## config.mk

```make
export PLATFORM = ihp-sg13g2
export DESIGN_NAME = zoned_anti_theft_ctrl_flat
export DESIGN_NICKNAME = d
export VERILOG_FILES = /design/src/rtl/zoned_anti_theft_ctrl_pkg.sv /design/src/rtl/zoned_anti_theft_ctrl_if.sv /design/src/rtl/zoned_anti_theft_ctrl_tick_timer.sv /design/src/rtl/zoned_anti_theft_ctrl.sv /design/src/flat_wrapper.sv
export SDC_FILE = /design/constraint.sdc
export NUM_CORES = 1
export LEC_CHECK = 0
export BUFFER_PORTS_ARGS = -buffer_cell sg13g2_buf_1
export CORE_MARGIN = 24
export CORE_UTILIZATION = 30
export CTS_BUF_LIST = sg13g2_buf_4 sg13g2_buf_8 sg13g2_buf_16
export DETAILED_ROUTE_END_ITERATION = 10
export PLACE_DENSITY_LB_ADDON = 0.1
export SETUP_SLACK_MARGIN = 0.15
export SLEW_MARGIN = 20
export SYNTH_ARGS = -nofsm -noshare
export SYNTH_HDL_FRONTEND = slang
export SYNTH_SLANG_ARGS = --single-unit
```

## constraint.sdc

```tcl
create_clock -name clk -period 2.55 [get_ports clk]
set_input_delay 0.765 -clock clk [delete_from_list [all_inputs] [get_ports clk]]
set_output_delay 0.765 -clock clk [all_outputs]
set_load 0.01 [all_outputs]
```

## src/rtl/zoned_anti_theft_ctrl_pkg.sv

```systemverilog
// anti_theft_pkg: shared state encoding, counter width and entry-delay selection for the zoned alarm
package anti_theft_pkg;
  localparam int AC_W = 3;
  typedef enum logic [2:0] {
    ARMED, TRIGGERED, ALARM, DISARMED, WAIT_OPEN, WAIT_CLOSE, WAIT_TIME, LOCKOUT
  } state_t;
  // Driver door alone earns the shorter entry delay
  function automatic int entry_delay(input logic [7:0] z, input int t_driver, input int t_pass);
    return (z == 8'd1) ? t_driver : t_pass;
  endfunction
endpackage

```

## src/rtl/zoned_anti_theft_ctrl_if.sv

```systemverilog
// zoned_anti_theft_ctrl_if: sensor/tick inputs and siren/status outputs of the alarm controller
interface zoned_anti_theft_ctrl_if #(parameter int N_ZONES = 4);
  import anti_theft_pkg::*;
  logic tick;
  logic ignition;
  logic reprogram;
  logic [N_ZONES-1:0] zone;
  logic status;
  logic siren;
  logic lockout;
  logic [N_ZONES-1:0] zone_latched;
  logic [AC_W-1:0] alarm_count;
  modport master (output tick, ignition, reprogram, zone,
                  input status, siren, lockout, zone_latched, alarm_count);
  modport slave (input tick, ignition, reprogram, zone,
                 output status, siren, lockout, zone_latched, alarm_count);
endinterface

```

## src/rtl/zoned_anti_theft_ctrl_tick_timer.sv

```systemverilog
// tick_timer: loadable down counter decremented on tick, expired when it reaches zero
module tick_timer #(parameter int W = 4) (
  input  logic         clk,
  input  logic         rst_n,
  input  logic         tick,
  input  logic         load,
  input  logic [W-1:0] load_val,
  output logic         expired
);
  logic [W-1:0] count;
  always_ff @(posedge clk or negedge rst_n)
    if (!rst_n) count <= '0;
    else if (load) count <= load_val;
    else if (tick && count != '0) count <= count - 1'b1;
  assign expired = count == '0;
endmodule

```

## src/rtl/zoned_anti_theft_ctrl.sv

```systemverilog
// zoned_anti_theft_ctrl: N-zone vehicle alarm FSM with entry delay, siren bursts, lockout and re-arm sequencing
module zoned_anti_theft_ctrl
  import anti_theft_pkg::*;
#(
  parameter int N_ZONES    = 4,
  parameter int T_DRIVER   = 8,
  parameter int T_PASS     = 15,
  parameter int T_ALARM    = 10,
  parameter int T_ARM      = 6,
  parameter int BLINK_DIV  = 2,
  parameter int MAX_ALARMS = 3
) (
  input logic clk,
  input logic rst_n,
  zoned_anti_theft_ctrl_if.slave bus
);
  localparam int T_MAX_A = T_DRIVER > T_PASS ? T_DRIVER : T_PASS;
  localparam int T_MAX_B = T_ALARM > T_ARM ? T_ALARM : T_ARM;
  localparam int T_MAX = T_MAX_A > T_MAX_B ? T_MAX_A : T_MAX_B;
  localparam int W = $clog2(T_MAX + 1);
  localparam int BW = BLINK_DIV > 1 ? $clog2(BLINK_DIV) : 1;
  localparam logic [BW-1:0] BLINK_LAST = BW'(BLINK_DIV - 1);
  localparam logic [AC_W-1:0] AC_MAX = AC_W'(MAX_ALARMS);

  if (!(T_DRIVER >= 1 && T_PASS >= 1 && T_ALARM >= 1 && T_ARM >= 1 && BLINK_DIV >= 1 &&
        N_ZONES >= 2 && N_ZONES <= 8 && MAX_ALARMS >= 1 && MAX_ALARMS <= 7)) begin : g_param_check
    $error("zoned_anti_theft_ctrl: illegal parameter value");
  end

  state_t state, nxt;
  logic [N_ZONES-1:0] zl, zl_nxt;
  logic [AC_W-1:0] ac, ac_nxt, ac_inc;
  logic [BW-1:0] blink, blink_nxt;
  logic [W-1:0] load_val;
  logic z0_q, rise, fall, reload, load, expired;
  logic status_q, siren_q, lockout_q;

  assign ac_inc = ac == '1 ? ac : ac + 1'b1;
  assign rise = bus.zone[0] & ~z0_q;
  assign fall = ~bus.zone[0] & z0_q;

  always_comb begin
    nxt = state;
    zl_nxt = zl;
    ac_nxt = ac;
    reload = 1'b0;
    case (state)
      ARMED:
        if (|bus.zone) begin
          nxt = TRIGGERED;
          zl_nxt = zl | bus.zone;
        end else if (bus.ignition) nxt = DISARMED;
      TRIGGERED:
        if (bus.ignition) nxt = DISARMED;
        else begin
          zl_nxt = zl | bus.zone;
          if (expired) begin
            nxt = ALARM;
            ac_nxt = ac_inc;
          end
        end
      ALARM:
        if (bus.ignition) nxt = DISARMED;
        else if (expired) begin
          if (ac >= AC_MAX) nxt = LOCKOUT;
          else if (|bus.zone) begin
            reload = 1'b1;
            ac_nxt = ac_inc;
          end else nxt = ARMED;
        end
      LOCKOUT:    nxt = bus.ignition ? DISARMED : LOCKOUT;
      DISARMED:   nxt = bus.ignition ? DISARMED : WAIT_OPEN;
      WAIT_OPEN:  nxt = bus.ignition ? DISARMED : rise ? WAIT_CLOSE : WAIT_OPEN;
      WAIT_CLOSE: nxt = bus.ignition ? DISARMED : fall ? WAIT_TIME : WAIT_CLOSE;
      WAIT_TIME:  nxt = bus.ignition ? DISARMED : rise ? WAIT_CLOSE : expired ? ARMED : WAIT_TIME;
      default:    nxt = ARMED;
    endcase
    if (nxt == DISARMED) begin
      zl_nxt = '0;
      ac_nxt = '0;
    end
    if (bus.reprogram) begin
      nxt = ARMED;
      zl_nxt = '0;
      ac_nxt = '0;
      reload = 1'b0;
    end
  end

  // Every state entry (and an ALARM retrigger) reloads the timer; untimed states load zero
  always_comb begin
    load = bus.reprogram | reload | (nxt != state);
    load_val = nxt == TRIGGERED ? W'(entry_delay(8'(bus.zone), T_DRIVER, T_PASS)) :
               nxt == ALARM     ? W'(T_ALARM) :
               nxt == WAIT_TIME ? W'(T_ARM) : '0;
    blink_nxt = (nxt == ARMED && (state != ARMED || bus.reprogram)) ? '0 :
                (state == ARMED && bus.tick) ? (blink == BLINK_LAST ? '0 : blink + 1'b1) : blink;
  end

  tick_timer #(.W(W)) u_timer (
    .clk      (clk),
    .rst_n    (rst_n),
    .tick     (bus.tick),
    .load     (load),
    .load_val (load_val),
    .expired  (expired)
  );

  always_ff @(posedge clk or negedge rst_n)
    if (!rst_n) begin
      state <= ARMED;
      zl <= '0;
      ac <= '0;
      blink <= '0;
      z0_q <= 1'b0;
      status_q <= 1'b0;
      siren_q <= 1'b0;
      lockout_q <= 1'b0;
    end else begin
      state <= nxt;
      zl <= zl_nxt;
      ac <= ac_nxt;
      blink <= blink_nxt;
      z0_q <= bus.zone[0];
      status_q <= nxt == ARMED ? blink_nxt == BLINK_LAST : nxt inside {TRIGGERED, ALARM, LOCKOUT};
      siren_q <= nxt == ALARM;
      lockout_q <= nxt == LOCKOUT;
    end

  assign bus.status = status_q;
  assign bus.siren = siren_q;
  assign bus.lockout = lockout_q;
  assign bus.zone_latched = zl;
  assign bus.alarm_count = ac;
endmodule
```

## src/flat_wrapper.sv

```systemverilog
// flat-port wrapper written by rule: the top's interface ports become plain ports
module zoned_anti_theft_ctrl_flat import anti_theft_pkg::*;
#(
  parameter int N_ZONES    = 4,
  parameter int T_DRIVER   = 8,
  parameter int T_PASS     = 15,
  parameter int T_ALARM    = 10,
  parameter int T_ARM      = 6,
  parameter int BLINK_DIV  = 2,
  parameter int MAX_ALARMS = 3
)
  (clk, rst_n, bus_tick, bus_ignition, bus_reprogram, bus_zone, bus_status, bus_siren, bus_lockout, bus_zone_latched, bus_alarm_count);
  zoned_anti_theft_ctrl_if #(.N_ZONES(N_ZONES)) bus_i ();
  input logic clk;
  input logic rst_n;
  input wire logic [$bits(bus_i.tick)-1:0] bus_tick;
  input wire logic [$bits(bus_i.ignition)-1:0] bus_ignition;
  input wire logic [$bits(bus_i.reprogram)-1:0] bus_reprogram;
  input wire logic [$bits(bus_i.zone)-1:0] bus_zone;
  output wire logic [$bits(bus_i.status)-1:0] bus_status;
  output wire logic [$bits(bus_i.siren)-1:0] bus_siren;
  output wire logic [$bits(bus_i.lockout)-1:0] bus_lockout;
  output wire logic [$bits(bus_i.zone_latched)-1:0] bus_zone_latched;
  output wire logic [$bits(bus_i.alarm_count)-1:0] bus_alarm_count;
  assign bus_i.tick = bus_tick;
  assign bus_i.ignition = bus_ignition;
  assign bus_i.reprogram = bus_reprogram;
  assign bus_i.zone = bus_zone;
  assign bus_status = bus_i.status;
  assign bus_siren = bus_i.siren;
  assign bus_lockout = bus_i.lockout;
  assign bus_zone_latched = bus_i.zone_latched;
  assign bus_alarm_count = bus_i.alarm_count;
  zoned_anti_theft_ctrl #(.N_ZONES(N_ZONES), .T_DRIVER(T_DRIVER), .T_PASS(T_PASS), .T_ALARM(T_ALARM), .T_ARM(T_ARM), .BLINK_DIV(BLINK_DIV), .MAX_ALARMS(MAX_ALARMS)) u_core (.clk(clk), .rst_n(rst_n), .bus(bus_i));
endmodule
```

==> results of run 1 <==
## power by group through the flow
| stage | clock network [mW] | logic (mW) | registers [mW] |
|---|---|---|---|
| after CTS | 0.145 | 0.337 | 0.540 |
| after global placement | 0 | 0.333 | 0.543 |
| after floorplan | 0 | 0.249 | 0.542 |
| after detailed placement | 0 | 0.335 | 0.545 |
| after global routing | 0.159 | 0.378 | 0.548 |
| final | 0.139 | 0.331 | 0.540 |
## worst paths after layout
path                                                  from                         end  slack (ps)  cells past startpoint
worst max-delay path                           bus_zone[0]     u_core.u_timer.count[2]         540                      9
worst min-delay path            u_core.bus.zone_latched[1]  u_core.bus.zone_latched[1]         280                      2
worst max register to register     u_core.u_timer.count[2]     u_core.u_timer.count[0]         780                      7
worst min register to register  u_core.bus.zone_latched[1]  u_core.bus.zone_latched[1]         280                      2
max in group asynchronous                            rst_n   u_core.bus.alarm_count[0]        1400                      2
min in group asynchronous                            rst_n                u_core.blink         850                      1
## metal layers
metal	share of wire	GRT usage
Metal2	0.53	0.0875
Metal3	0.45	0.0612
Metal4	0.026	0
Metal5	0	0
## synthesized netlist by cell type, drive strengths merged
master | n | area [um^2]
or2 | 2 | 18.1
a21oi | 14 | 138
and4 | 1 | 14.5
nand2 | 4 | 29.0
nand2b | 8 | 72.6
and3 | 2 | 25.4
mux2 | 4 | 72.6
xnor2 | 3 | 43.5
nor4 | 7 | 98.0
nand3 | 9 | 81.6
or4 | 2 | 29.0
nor3 | 8 | 72.6
a22oi | 2 | 21.7
and2 | 5 | 45.4
o21ai | 9 | 81.6
a221oi | 1 | 14.5
inv | 5 | 27.2
xor2 | 2 | 29.0
nand4 | 2 | 21.8
a21o | 4 | 50.8
dfrbpq | 19 | 931
buf | 5 | 43.5
nor2b | 11 | 99.8
nor2 | 12 | 87.1
## critical path: cells and delay by family
kind | cells | cell delay (ps)
AO/OA/AOI/OAI | 1 | 80
buffers and inverters | 2 | 310
AND/OR/NAND/NOR | 5 | 800
multiplexers | 1 | 120
## cells by family (layout without fill, tap and decap cells)
family	count (synthesis)	in the layout
simple gates	73	73
flops	19	19
buf+inv	10	37
mux	4	4
compound gates	30	30
xor+xnor	5	5
## sequential cells by signal, summed over array words and instances, names as in the netlist
signal,count
u_core.bus.status,1
u_core.u_timer.count,4
u_core.blink,1
u_core.bus.lockout,1
u_core.state,3
u_core.bus.siren,1
u_core.bus.alarm_count,3
u_core.z0_q,1
u_core.bus.zone_latched,4
## through the flow
stage | instances | hold slack [ps]
floorplan | 141 | 287
global placement | 162 | 269
detailed placement | 162 | 278
CTS | 168 | 289
global route | 168 | 313
finish | 168 | 282
## final cells by class
class | instances | area, um^2 | share of cell area
Clock inverter | 1 | 5.44 | 0.00230
Timing Repair Buffer | 26 | 189 | 0.0796
Inverter | 5 | 27.2 | 0.0115
Multi-Input combinational cell | 112 | 1150 | 0.484
Clock buffer | 5 | 72.6 | 0.0306
Sequential cell | 19 | 931 | 0.393
## layout by cell type, fill, tap and decap left out
| master | n |
|---|---|
| a21oi_2 | 2 |
| nor3_1 | 8 |
| a221oi_1 | 1 |
| nand2_1 | 4 |
| nand2b_1 | 8 |
| and4_1 | 1 |
| nor4_2 | 2 |
| and2_1 | 5 |
| nor4_1 | 5 |
| a22oi_1 | 2 |
| and3_1 | 2 |
| a21o_1 | 4 |
| xnor2_1 | 3 |
| or2_1 | 2 |
| nor2b_1 | 11 |
| inv_1 | 6 |
| mux2_1 | 4 |
| dfrbpq_1 | 19 |
| buf_4 | 5 |
| nand3_1 | 9 |
| a21oi_1 | 12 |
| buf_1 | 26 |
| xor2_1 | 2 |
| nand4_1 | 2 |
| o21ai_1 | 9 |
| nor2_1 | 12 |
| or4_1 | 2 |
==> impl_metrics.ini, run 1 <==
[global_routing]
grt_start_max_net_pins = 9
grt_pass1_vias = 1143
antenna_found_initial = 0
grt_overflow = 0
grt_pass1_wl_um = 7160
grt_util_all_layers = 0.0365

[synth]
synth_cells = 141
synth_comb_area_leader = simple AND/OR/NAND/NOR gates
synth_area_mm2 = 0.00215
synth-xor-area-share = 0.0338
ys_ff_latch = 19
muxShareOfSynthArea = 0.0338
synth-compound-area-share = 0.143
syn_avg_cell_area_um2 = 15.2
synth-simple-area-share = 0.323
synth_nets = 150
ys_seq_area_frac = 0.433
synth_warnings = 1
ys_types = 27

[routing]
vias_per_cell = 6.46
wl_metal4_um = 110
routed_wl_um = 4310
wl_per_cell_um = 25.7
antenna_left = 0
drtIter0Drc = 40
vias = 1085
drc = 0
drt_first_pass_iters = 4
wl_metal3_um = 1930
wirelength_metal2_um = 2270

[power]
clockPowerShare = 0.137
power_density_mw_per_mm2 = 426
power_switching_mw = 0.288
p_int_mw = 0.722
leakage_nw = 275
p_comb_frac = 0.328
switching_share = 0.285
totalPowerFinal_mw = 1.01
seqPwrFrac = 0.535
vdd_drop_max_uv = 2740

[floorplanning]
core_area_mm2 = 0.00671
die_area_mm2 = 0.0176
rows = 21
start_util = 0.320
boundaryPins = 19
fp.dieH_um = 133
tap_cells = 0
die_width_um = 133

[outcome]
outcome = finished, final reports clean

[worst_hold_path]
min-delay-path-class = flop to flop

[clocking]
tritoncts = done
clk_pin_slew_ps = 40
clk_latency_ps = 190
htree_num_levels = 2
hold_buffers = 0
root_buffer = buf_4
cts_setup_buffers = 0
ctsResizeCount = 0
cts_sinks = 19
clockBufferDepth = 2
cts_made_buffers = 5

[finish]
antennaDiodeCount = 0
stdcell_area_mm2 = 0.00237
finalCoreUtilization = 0.354
area_growth_pct = 10.4
drive_above_1_share = 0.0536
fillers = 458
layout.nets = 178

[placed_design]
post-place-ws_ps = 334
placed_cell_area_mm2 = 0.00229
routabilityCongestion = 0.467
port-buffer-count = 18
detailed_place_hpwl_um = 3460

[setup_path]
startpoint_type = primary input
critPathArrivalTime_ps = 2080
cp_data_required_time_ps = 2620
slowest_delay_ps = 230
cp-end-kind = flop
crit_chain = buf_1 -> or4_1 -> nor4_1 -> nor4_1 -> nor3_1 -> buf_1 -> nand4_1 -> o21ai_1 -> mux2_1
cp_max_fo = 8
crit_slowest_cell = or4_1
worstSetupPathType = primary input to flop

[sta]
worstMarginPinSlew_ps = 328
finalSetupViolCount = 0
timing.final.ws_setup_ps = 537
fanout_violations = 0
slew_headroom = 0.869
rsz0062_at_grt = false
max_freq_mhz = 497
slew_violations = 0
fin_tns_setup_ps = 0
finalCritPeriodShare = 0.789
final-hold-violation-count = 0
period_needed_ps = 2010
finClkSkew_ps = 2.50

[flow_run]
drv_cap = 0
Note: power is estimated with default switching activity, not from simulation.
==> run 2, diff against run 1 <==
Clock period 2.55 ns to 1.9 ns, I/O delays scaled along.
==> run 2 against run 1 <==
Compared with the run above:
- clock skew grew 2.5 ps
- critical path type unchanged
- worst hold slack gained 1.0 ps
- largest cell class unchanged
- count of clock-buffer cells in the layout is the same
- sequential power rose by 34%
- critical path depth is 1 higher
- clock power increased by 35%
- register-to-register slack got worse by 440 ps
- global-route usage increased by 0.17 points
- non-clock buffer count increased by 16
- total power up 43%
==> impl_metrics.ini, run 2 (same netlist as run 1, synthesis figures left out) <==
[floorplanning]
die_area_mm2 = 0.0176
core_area_mm2 = 0.00671
rows = 21
tap_cells = 0
fp.dieH_um = 133
boundaryPins = 19
die_width_um = 133
start_util = 0.320

[setup_path]
cp_max_fo = 3
crit_path_frequent_cell = buf_1
crit_start = bus_zone[0]
cp_data_required_time_ps = 1970
cp-end-kind = flop
slowest_delay_ps = 220
crit_slowest_cell = or4_1
r2r-end = u_core.u_timer.count[3]
worstRegToRegCells = 8
cp-endpoint = u_core.u_timer.count[1]
rr_startpoint = u_core.u_timer.count[2]
rrSetupSlack_ps = 340
startpoint_type = primary input
critical-path-top-delay-family = simple AND/OR/NAND/NOR gates
worstSetupPathType = primary input to flop
crit_chain = buf_2 -> or4_1 -> buf_1 -> a21oi_2 -> a221oi_1 -> buf_1 -> a21o_1 -> nor3_1 -> nand2b_1 -> mux2_1
cp_num_cells = 10
cp_num_buf_inv = 3
critPathArrivalTime_ps = 1730

[sta]
fin_tns_setup_ps = 0
finalCritPeriodShare = 0.874
worstMarginPinSlew_ps = 281
period_needed_ps = 1660
rsz0062_at_grt = false
slew_violations = 0
slew_headroom = 0.888
max_freq_mhz = 603
fanout_violations = 0
finalSetupViolCount = 0
finClkSkew_ps = 4.95
final-hold-violation-count = 0

[routing]
highest_layer = Metal4
antenna_left = 0
vias_per_cell = 5.96
wl_per_cell_um = 24.6
wl_metal3_um = 1970
wirelength_metal2_um = 2480
wl_metal4_um = 78
drtIter0Drc = 22
routed_wl_um = 4540
drc = 0
vias = 1096
drt_first_pass_iters = 4

[power]
power_switching_mw = 0.415
vdd_drop_max_uv = 3740
clockPowerShare = 0.131
p_int_mw = 1.03
p_comb_frac = 0.366
switching_share = 0.288
power_density_mw_per_mm2 = 559
leakage_nw = 264
seqPwrFrac = 0.503

[finish]
area_growth_pct = 20.1
seq_area_um2 = 931
layout.nets = 194
fin_cells = 184
stdcell_area_mm2 = 0.00258
multiInputGateArea_mm2 = 0.00118
fillers = 448
final_common_cell = buf_1
drive_above_1_share = 0.125
final_cell_mix = 32 x buf_1, 19 x dfrbpq_1, 12 x nor2_1
antennaDiodeCount = 0

[global_routing]
grt_util_all_layers = 0.0382
grt_pass1_vias = 1179
antenna_found_initial = 0
grt_pass1_wl_um = 7420
grt_overflow = 0
grt_start_max_net_pins = 9

[outcome]
outcome = finished, final reports clean

[clocking]
root_buffer = buf_4
cts_made_buffers = 5
htree_num_levels = 2
clk_latency_ps = 190
tritoncts = done
clk_pin_slew_ps = 40
cts_sinks = 19
hold_buffers = 0
clockBufferDepth = 2

[placed_design]
port-buffer-count = 18
dp.cells = 173
routabilityCongestion = 0.469
placed_cell_area_mm2 = 0.00240
detailed_place_hpwl_um = 3550

[flow_run]
drv_cap = 0

[worst_hold_path]
min-delay-path-class = flop to flop
run 2: cell count changes in the layout (fill, tap and decap cells not counted), sizes merged:
cell	change
buf	+16
run 2: worst min path at each step:
stage / start / endpoint / cells after the start
floorplan: u_core.bus.zone_latched[0] / u_core.bus.zone_latched[0] / 2
global placement: u_core.bus.zone_latched[3] / u_core.bus.zone_latched[3] / 2
detailed placement: u_core.bus.zone_latched[3] / u_core.bus.zone_latched[3] / 2
CTS: u_core.bus.zone_latched[3] / u_core.bus.zone_latched[3] / 2
global route: u_core.bus.zone_latched[3] / u_core.bus.zone_latched[3] / 2
finish: u_core.bus.zone_latched[3] / u_core.bus.zone_latched[3] / 2
run 2: what timing repair did:
action	in CTS	in global routing
setup buffers	2	3
pin swaps	3	4
hold endpoints to repair	0	0
gates resized for setup	1	8
setup endpoints to repair	4	11
run 2: metrics by stage:
stage           util  worst slack, ps  hold WS [ps]  power (mW)
2_1_floorplan      -              152           287        1.06
5_1_grt        0.385              140           307        1.54
3_3_place_gp   0.358            -30.8           270        1.22
4_1_cts        0.374              164           287        1.42
3_5_place_dp   0.358            -58.8           275        1.22
6_report       0.385              240           283        1.44
run 2: routing by layer:
layer | up-vias | track usage
Metal5 | - | 0
Metal4 | 0 | 0
Metal3 | 12 | 0.0618
Metal2 | 483 | 0.0945
Metal1 | 601 | -
run 2: layout make-up:
type / instances / area share
flip-flops and latches: 19 / 0.361
repair buffers: 42 / 0.141
clock inverters: 1 / 0.00211
multi-input cells: 112 / 0.458
inverters: 5 / 0.0105
clock buffers: 5 / 0.0281
run 2: worst min-delay path, delay by kind of cell, from the launching register on:
kind	cells	cell delay, ps
AOI/OAI and AO/OA	1	40
and+or+nand+nor	1	30
DFF	1	180
run 2: power by group through the flow:
stage	Clock [mW]	Combinational, mW	Sequential, mW
2_1_floorplan	0	0.332	0.727
3_3_place_gp	0	0.488	0.729
6_report	0.188	0.528	0.725
4_1_cts	0.196	0.504	0.725
5_1_grt	0.218	0.590	0.734
3_5_place_dp	0	0.490	0.732
==> run 3, diff against run 2 <==
Settings changed: SYNTH_HIERARCHICAL set to 1.
==> run 3 against run 2 <==
Compared with the run above:
- via count grew 11%
- global-route usage shrank 0.081 points
- critical path depth is the same
- critical endpoint is now u_core/u_timer/count[2]
- highest routed layer unchanged
==> impl_metrics.ini, run 3 <==
[synth]
ys_types = 31
synth_area_mm2 = 0.00220
ys_ff_latch = 19
synth_warnings = 5
synth_nets = 157
yosys-top-cells-count = 19 x dfrbpq_1, 19 x nor2_1, 15 x a21oi_1, 13 x nand2_1, 11 x o21ai_1
syn_avg_cell_area_um2 = 14.9
yosysTopAreaCell = dfrbpq_1
synth_area_leaders = dfrbpq_1 42%, nor2_1 6.3%, a21oi_1 6.2%, o21ai_1 4.5%, nand2_1 4.3%
synth_top_area_share = 0.423
synth_cells = 148
ys_seq_area_frac = 0.423
yosys_most_used_dff = dfrbpq_1

[setup_path]
rr_startpoint = u_core/u_timer/count[0]
slowest_delay_ps = 200
worstSetupPathType = primary input to flop
cp_data_required_time_ps = 1970
critPathArrivalTime_ps = 1690
rrSetupSlack_ps = 310
crit_path_frequent_cell = nand3_1
cp_max_fo = 4
startpoint_type = primary input
r2r-end = u_core/u_timer/count[2]
worstRegToRegCells = 10
crit_chain = buf_1 -> nor4_2 -> nand3_1 -> nand3_1 -> and3_1 -> nor2_1 -> or3_1 -> nor2_1 -> nand4_1 -> nand3_1
crit_slowest_cell = nor4_2
cp-end-kind = flop

[placed_design]
port-buffer-count = 18
detailed_place_hpwl_um = 3770
post-place-ws_ps = 14.0
routabilityCongestion = 0.517
dp.cells = 179

[routing]
drt_first_pass_iters = 4
drc = 0
vias = 1221
antenna_left = 0
routed_wl_um = 4580
vias_per_cell = 6.39
drtIter0Drc = 53
wl_per_cell_um = 24.0

[global_routing]
grt_overflow = 0
grt_util_all_layers = 0.0374
antenna_found_initial = 0
grt_pass1_vias = 1262
grt_pass1_wl_um = 7500
grt_start_max_net_pins = 9

[sta]
fanout_violations = 0
holdWs_ps = 284
slew_violations = 0
finClkSkew_ps = 2.02
worstMarginPinSlew_ps = 228
final-hold-violation-count = 0
max_freq_mhz = 614
timing.final.ws_setup_ps = 272
period_needed_ps = 1630
fin_tns_setup_ps = 0
slew_headroom = 0.909
rsz0062_at_grt = true
finalSetupViolCount = 0
finalCritPeriodShare = 0.857

[outcome]
outcome = finished, final reports clean

[floorplanning]
tap_cells = 0
fp.dieH_um = 134
rows = 22
die_width_um = 134
start_util = 0.310
die_area_mm2 = 0.0179
boundaryPins = 19
core_area_mm2 = 0.00711

[clocking]
clockBufferDepth = 2
clk_pin_slew_ps = 40
htree_num_levels = 2
cts_sinks = 19
cts_made_buffers = 5
root_buffer = buf_4
hold_buffers = 0
tritoncts = done
clk_latency_ps = 190

[finish]
layout.nets = 201
fin_cells = 191
final_common_cell = buf_1
area_growth_pct = 14.8
antennaDiodeCount = 0
drive_above_1_share = 0.0995
fillers = 478
final_cell_mix = 41 x buf_1, 19 x nor2_1, 19 x dfrbpq_1

[power]
power_density_mw_per_mm2 = 535
leakage_nw = 292
vdd_drop_max_uv = 2750

[worst_hold_path]
whs_path_depth = 2
hp-start = u_core/bus.zone_latched[0]
min-delay-path-class = flop to flop
holdPathEnd = u_core/bus.zone_latched[0]

[flow_run]
drv_cap = 0
==> run 3: cell count changes in the layout (fill, tap and decap cells not counted), moves of 3 or more <==
cell,previous run,this run
xnor2_1,3,0
nor3_1,7,4
buf_2,6,0
nor2_1,12,19
a21oi_1,11,15
buf_1,32,41
nand2_1,4,13
and2_1,5,2
nor2b_1,11,6
nand2b_1,8,4
==> run 3: cell families after synthesis <==
| group | Yosys count | share of synthesized area |
|---|---|---|
| xor+xnor | 1 | 0.00659 |
| buf+inv | 13 | 0.0544 |
| compound gates | 39 | 0.182 |
| flops | 19 | 0.423 |
| mux | 2 | 0.0165 |
| simple gates | 74 | 0.318 |
==> run 3: layer usage <==
layer | routed length, um | global-route usage
Metal5 | 0 | 0
Metal4 | 177 | 0.00104
Metal3 | 2200 | 0.0630
Metal2 | 2200 | 0.0883
==> run 3: where the power goes <==
| group | internal [mW] | switching (mW) | total [mW] |
|---|---|---|---|
| logic | 0.207 | 0.255 | 0.462 |
| clock network | 0.0982 | 0.0887 | 0.187 |
| registers | 0.655 | 0.0484 | 0.703 |
| total | 0.960 | 0.392 | 1.35 |
==> run 3: stage by stage <==
stage                      util  cell area (um^2)  total power, mW
after CTS                 0.349              2480             1.33
after floorplan               -              2200             1.01
after detailed placement  0.338              2400             1.14
after global routing      0.356              2530             1.44
final                     0.356              2530             1.35
after global placement    0.338              2400             1.14
==> run 3: layout make-up <==
cell class              count  area, um^2  share of cell area
flip-flops and latches     19         931               0.368
inverters                   7        39.9              0.0158
clock buffers               5        72.6              0.0287
multi-input cells         116        1150               0.456
clock inverters             1        5.44             0.00215
repair buffers             43         327               0.129
==> run 3: worst max path at each step <==
stage / start / end / slack, ps
final: bus_zone[0] / u_core/u_timer/count[2] / 270
after global routing: u_core/u_timer/count[2] / u_core/u_timer/count[0] / 140
after CTS: bus_zone[0] / u_core/u_timer/count[2] / 210
after detailed placement: bus_zone[0] / u_core/u_timer/count[2] / 10
after global placement: bus_zone[0] / u_core/u_timer/count[2] / 90
after floorplan: bus_zone[0] / u_core/u_timer/count[2] / 160
==> run 3: timing repair <==
action / 4_1_cts / 5_1_grt
gates resized for setup: 0 / 3
setup buffers: 0 / 6
setup endpoints to repair: 0 / 6
==> run 3: critical path, delay by kind of cell <==
family	cells	cell delay, ps
buf+inv	1	90
simple gates	9	1030
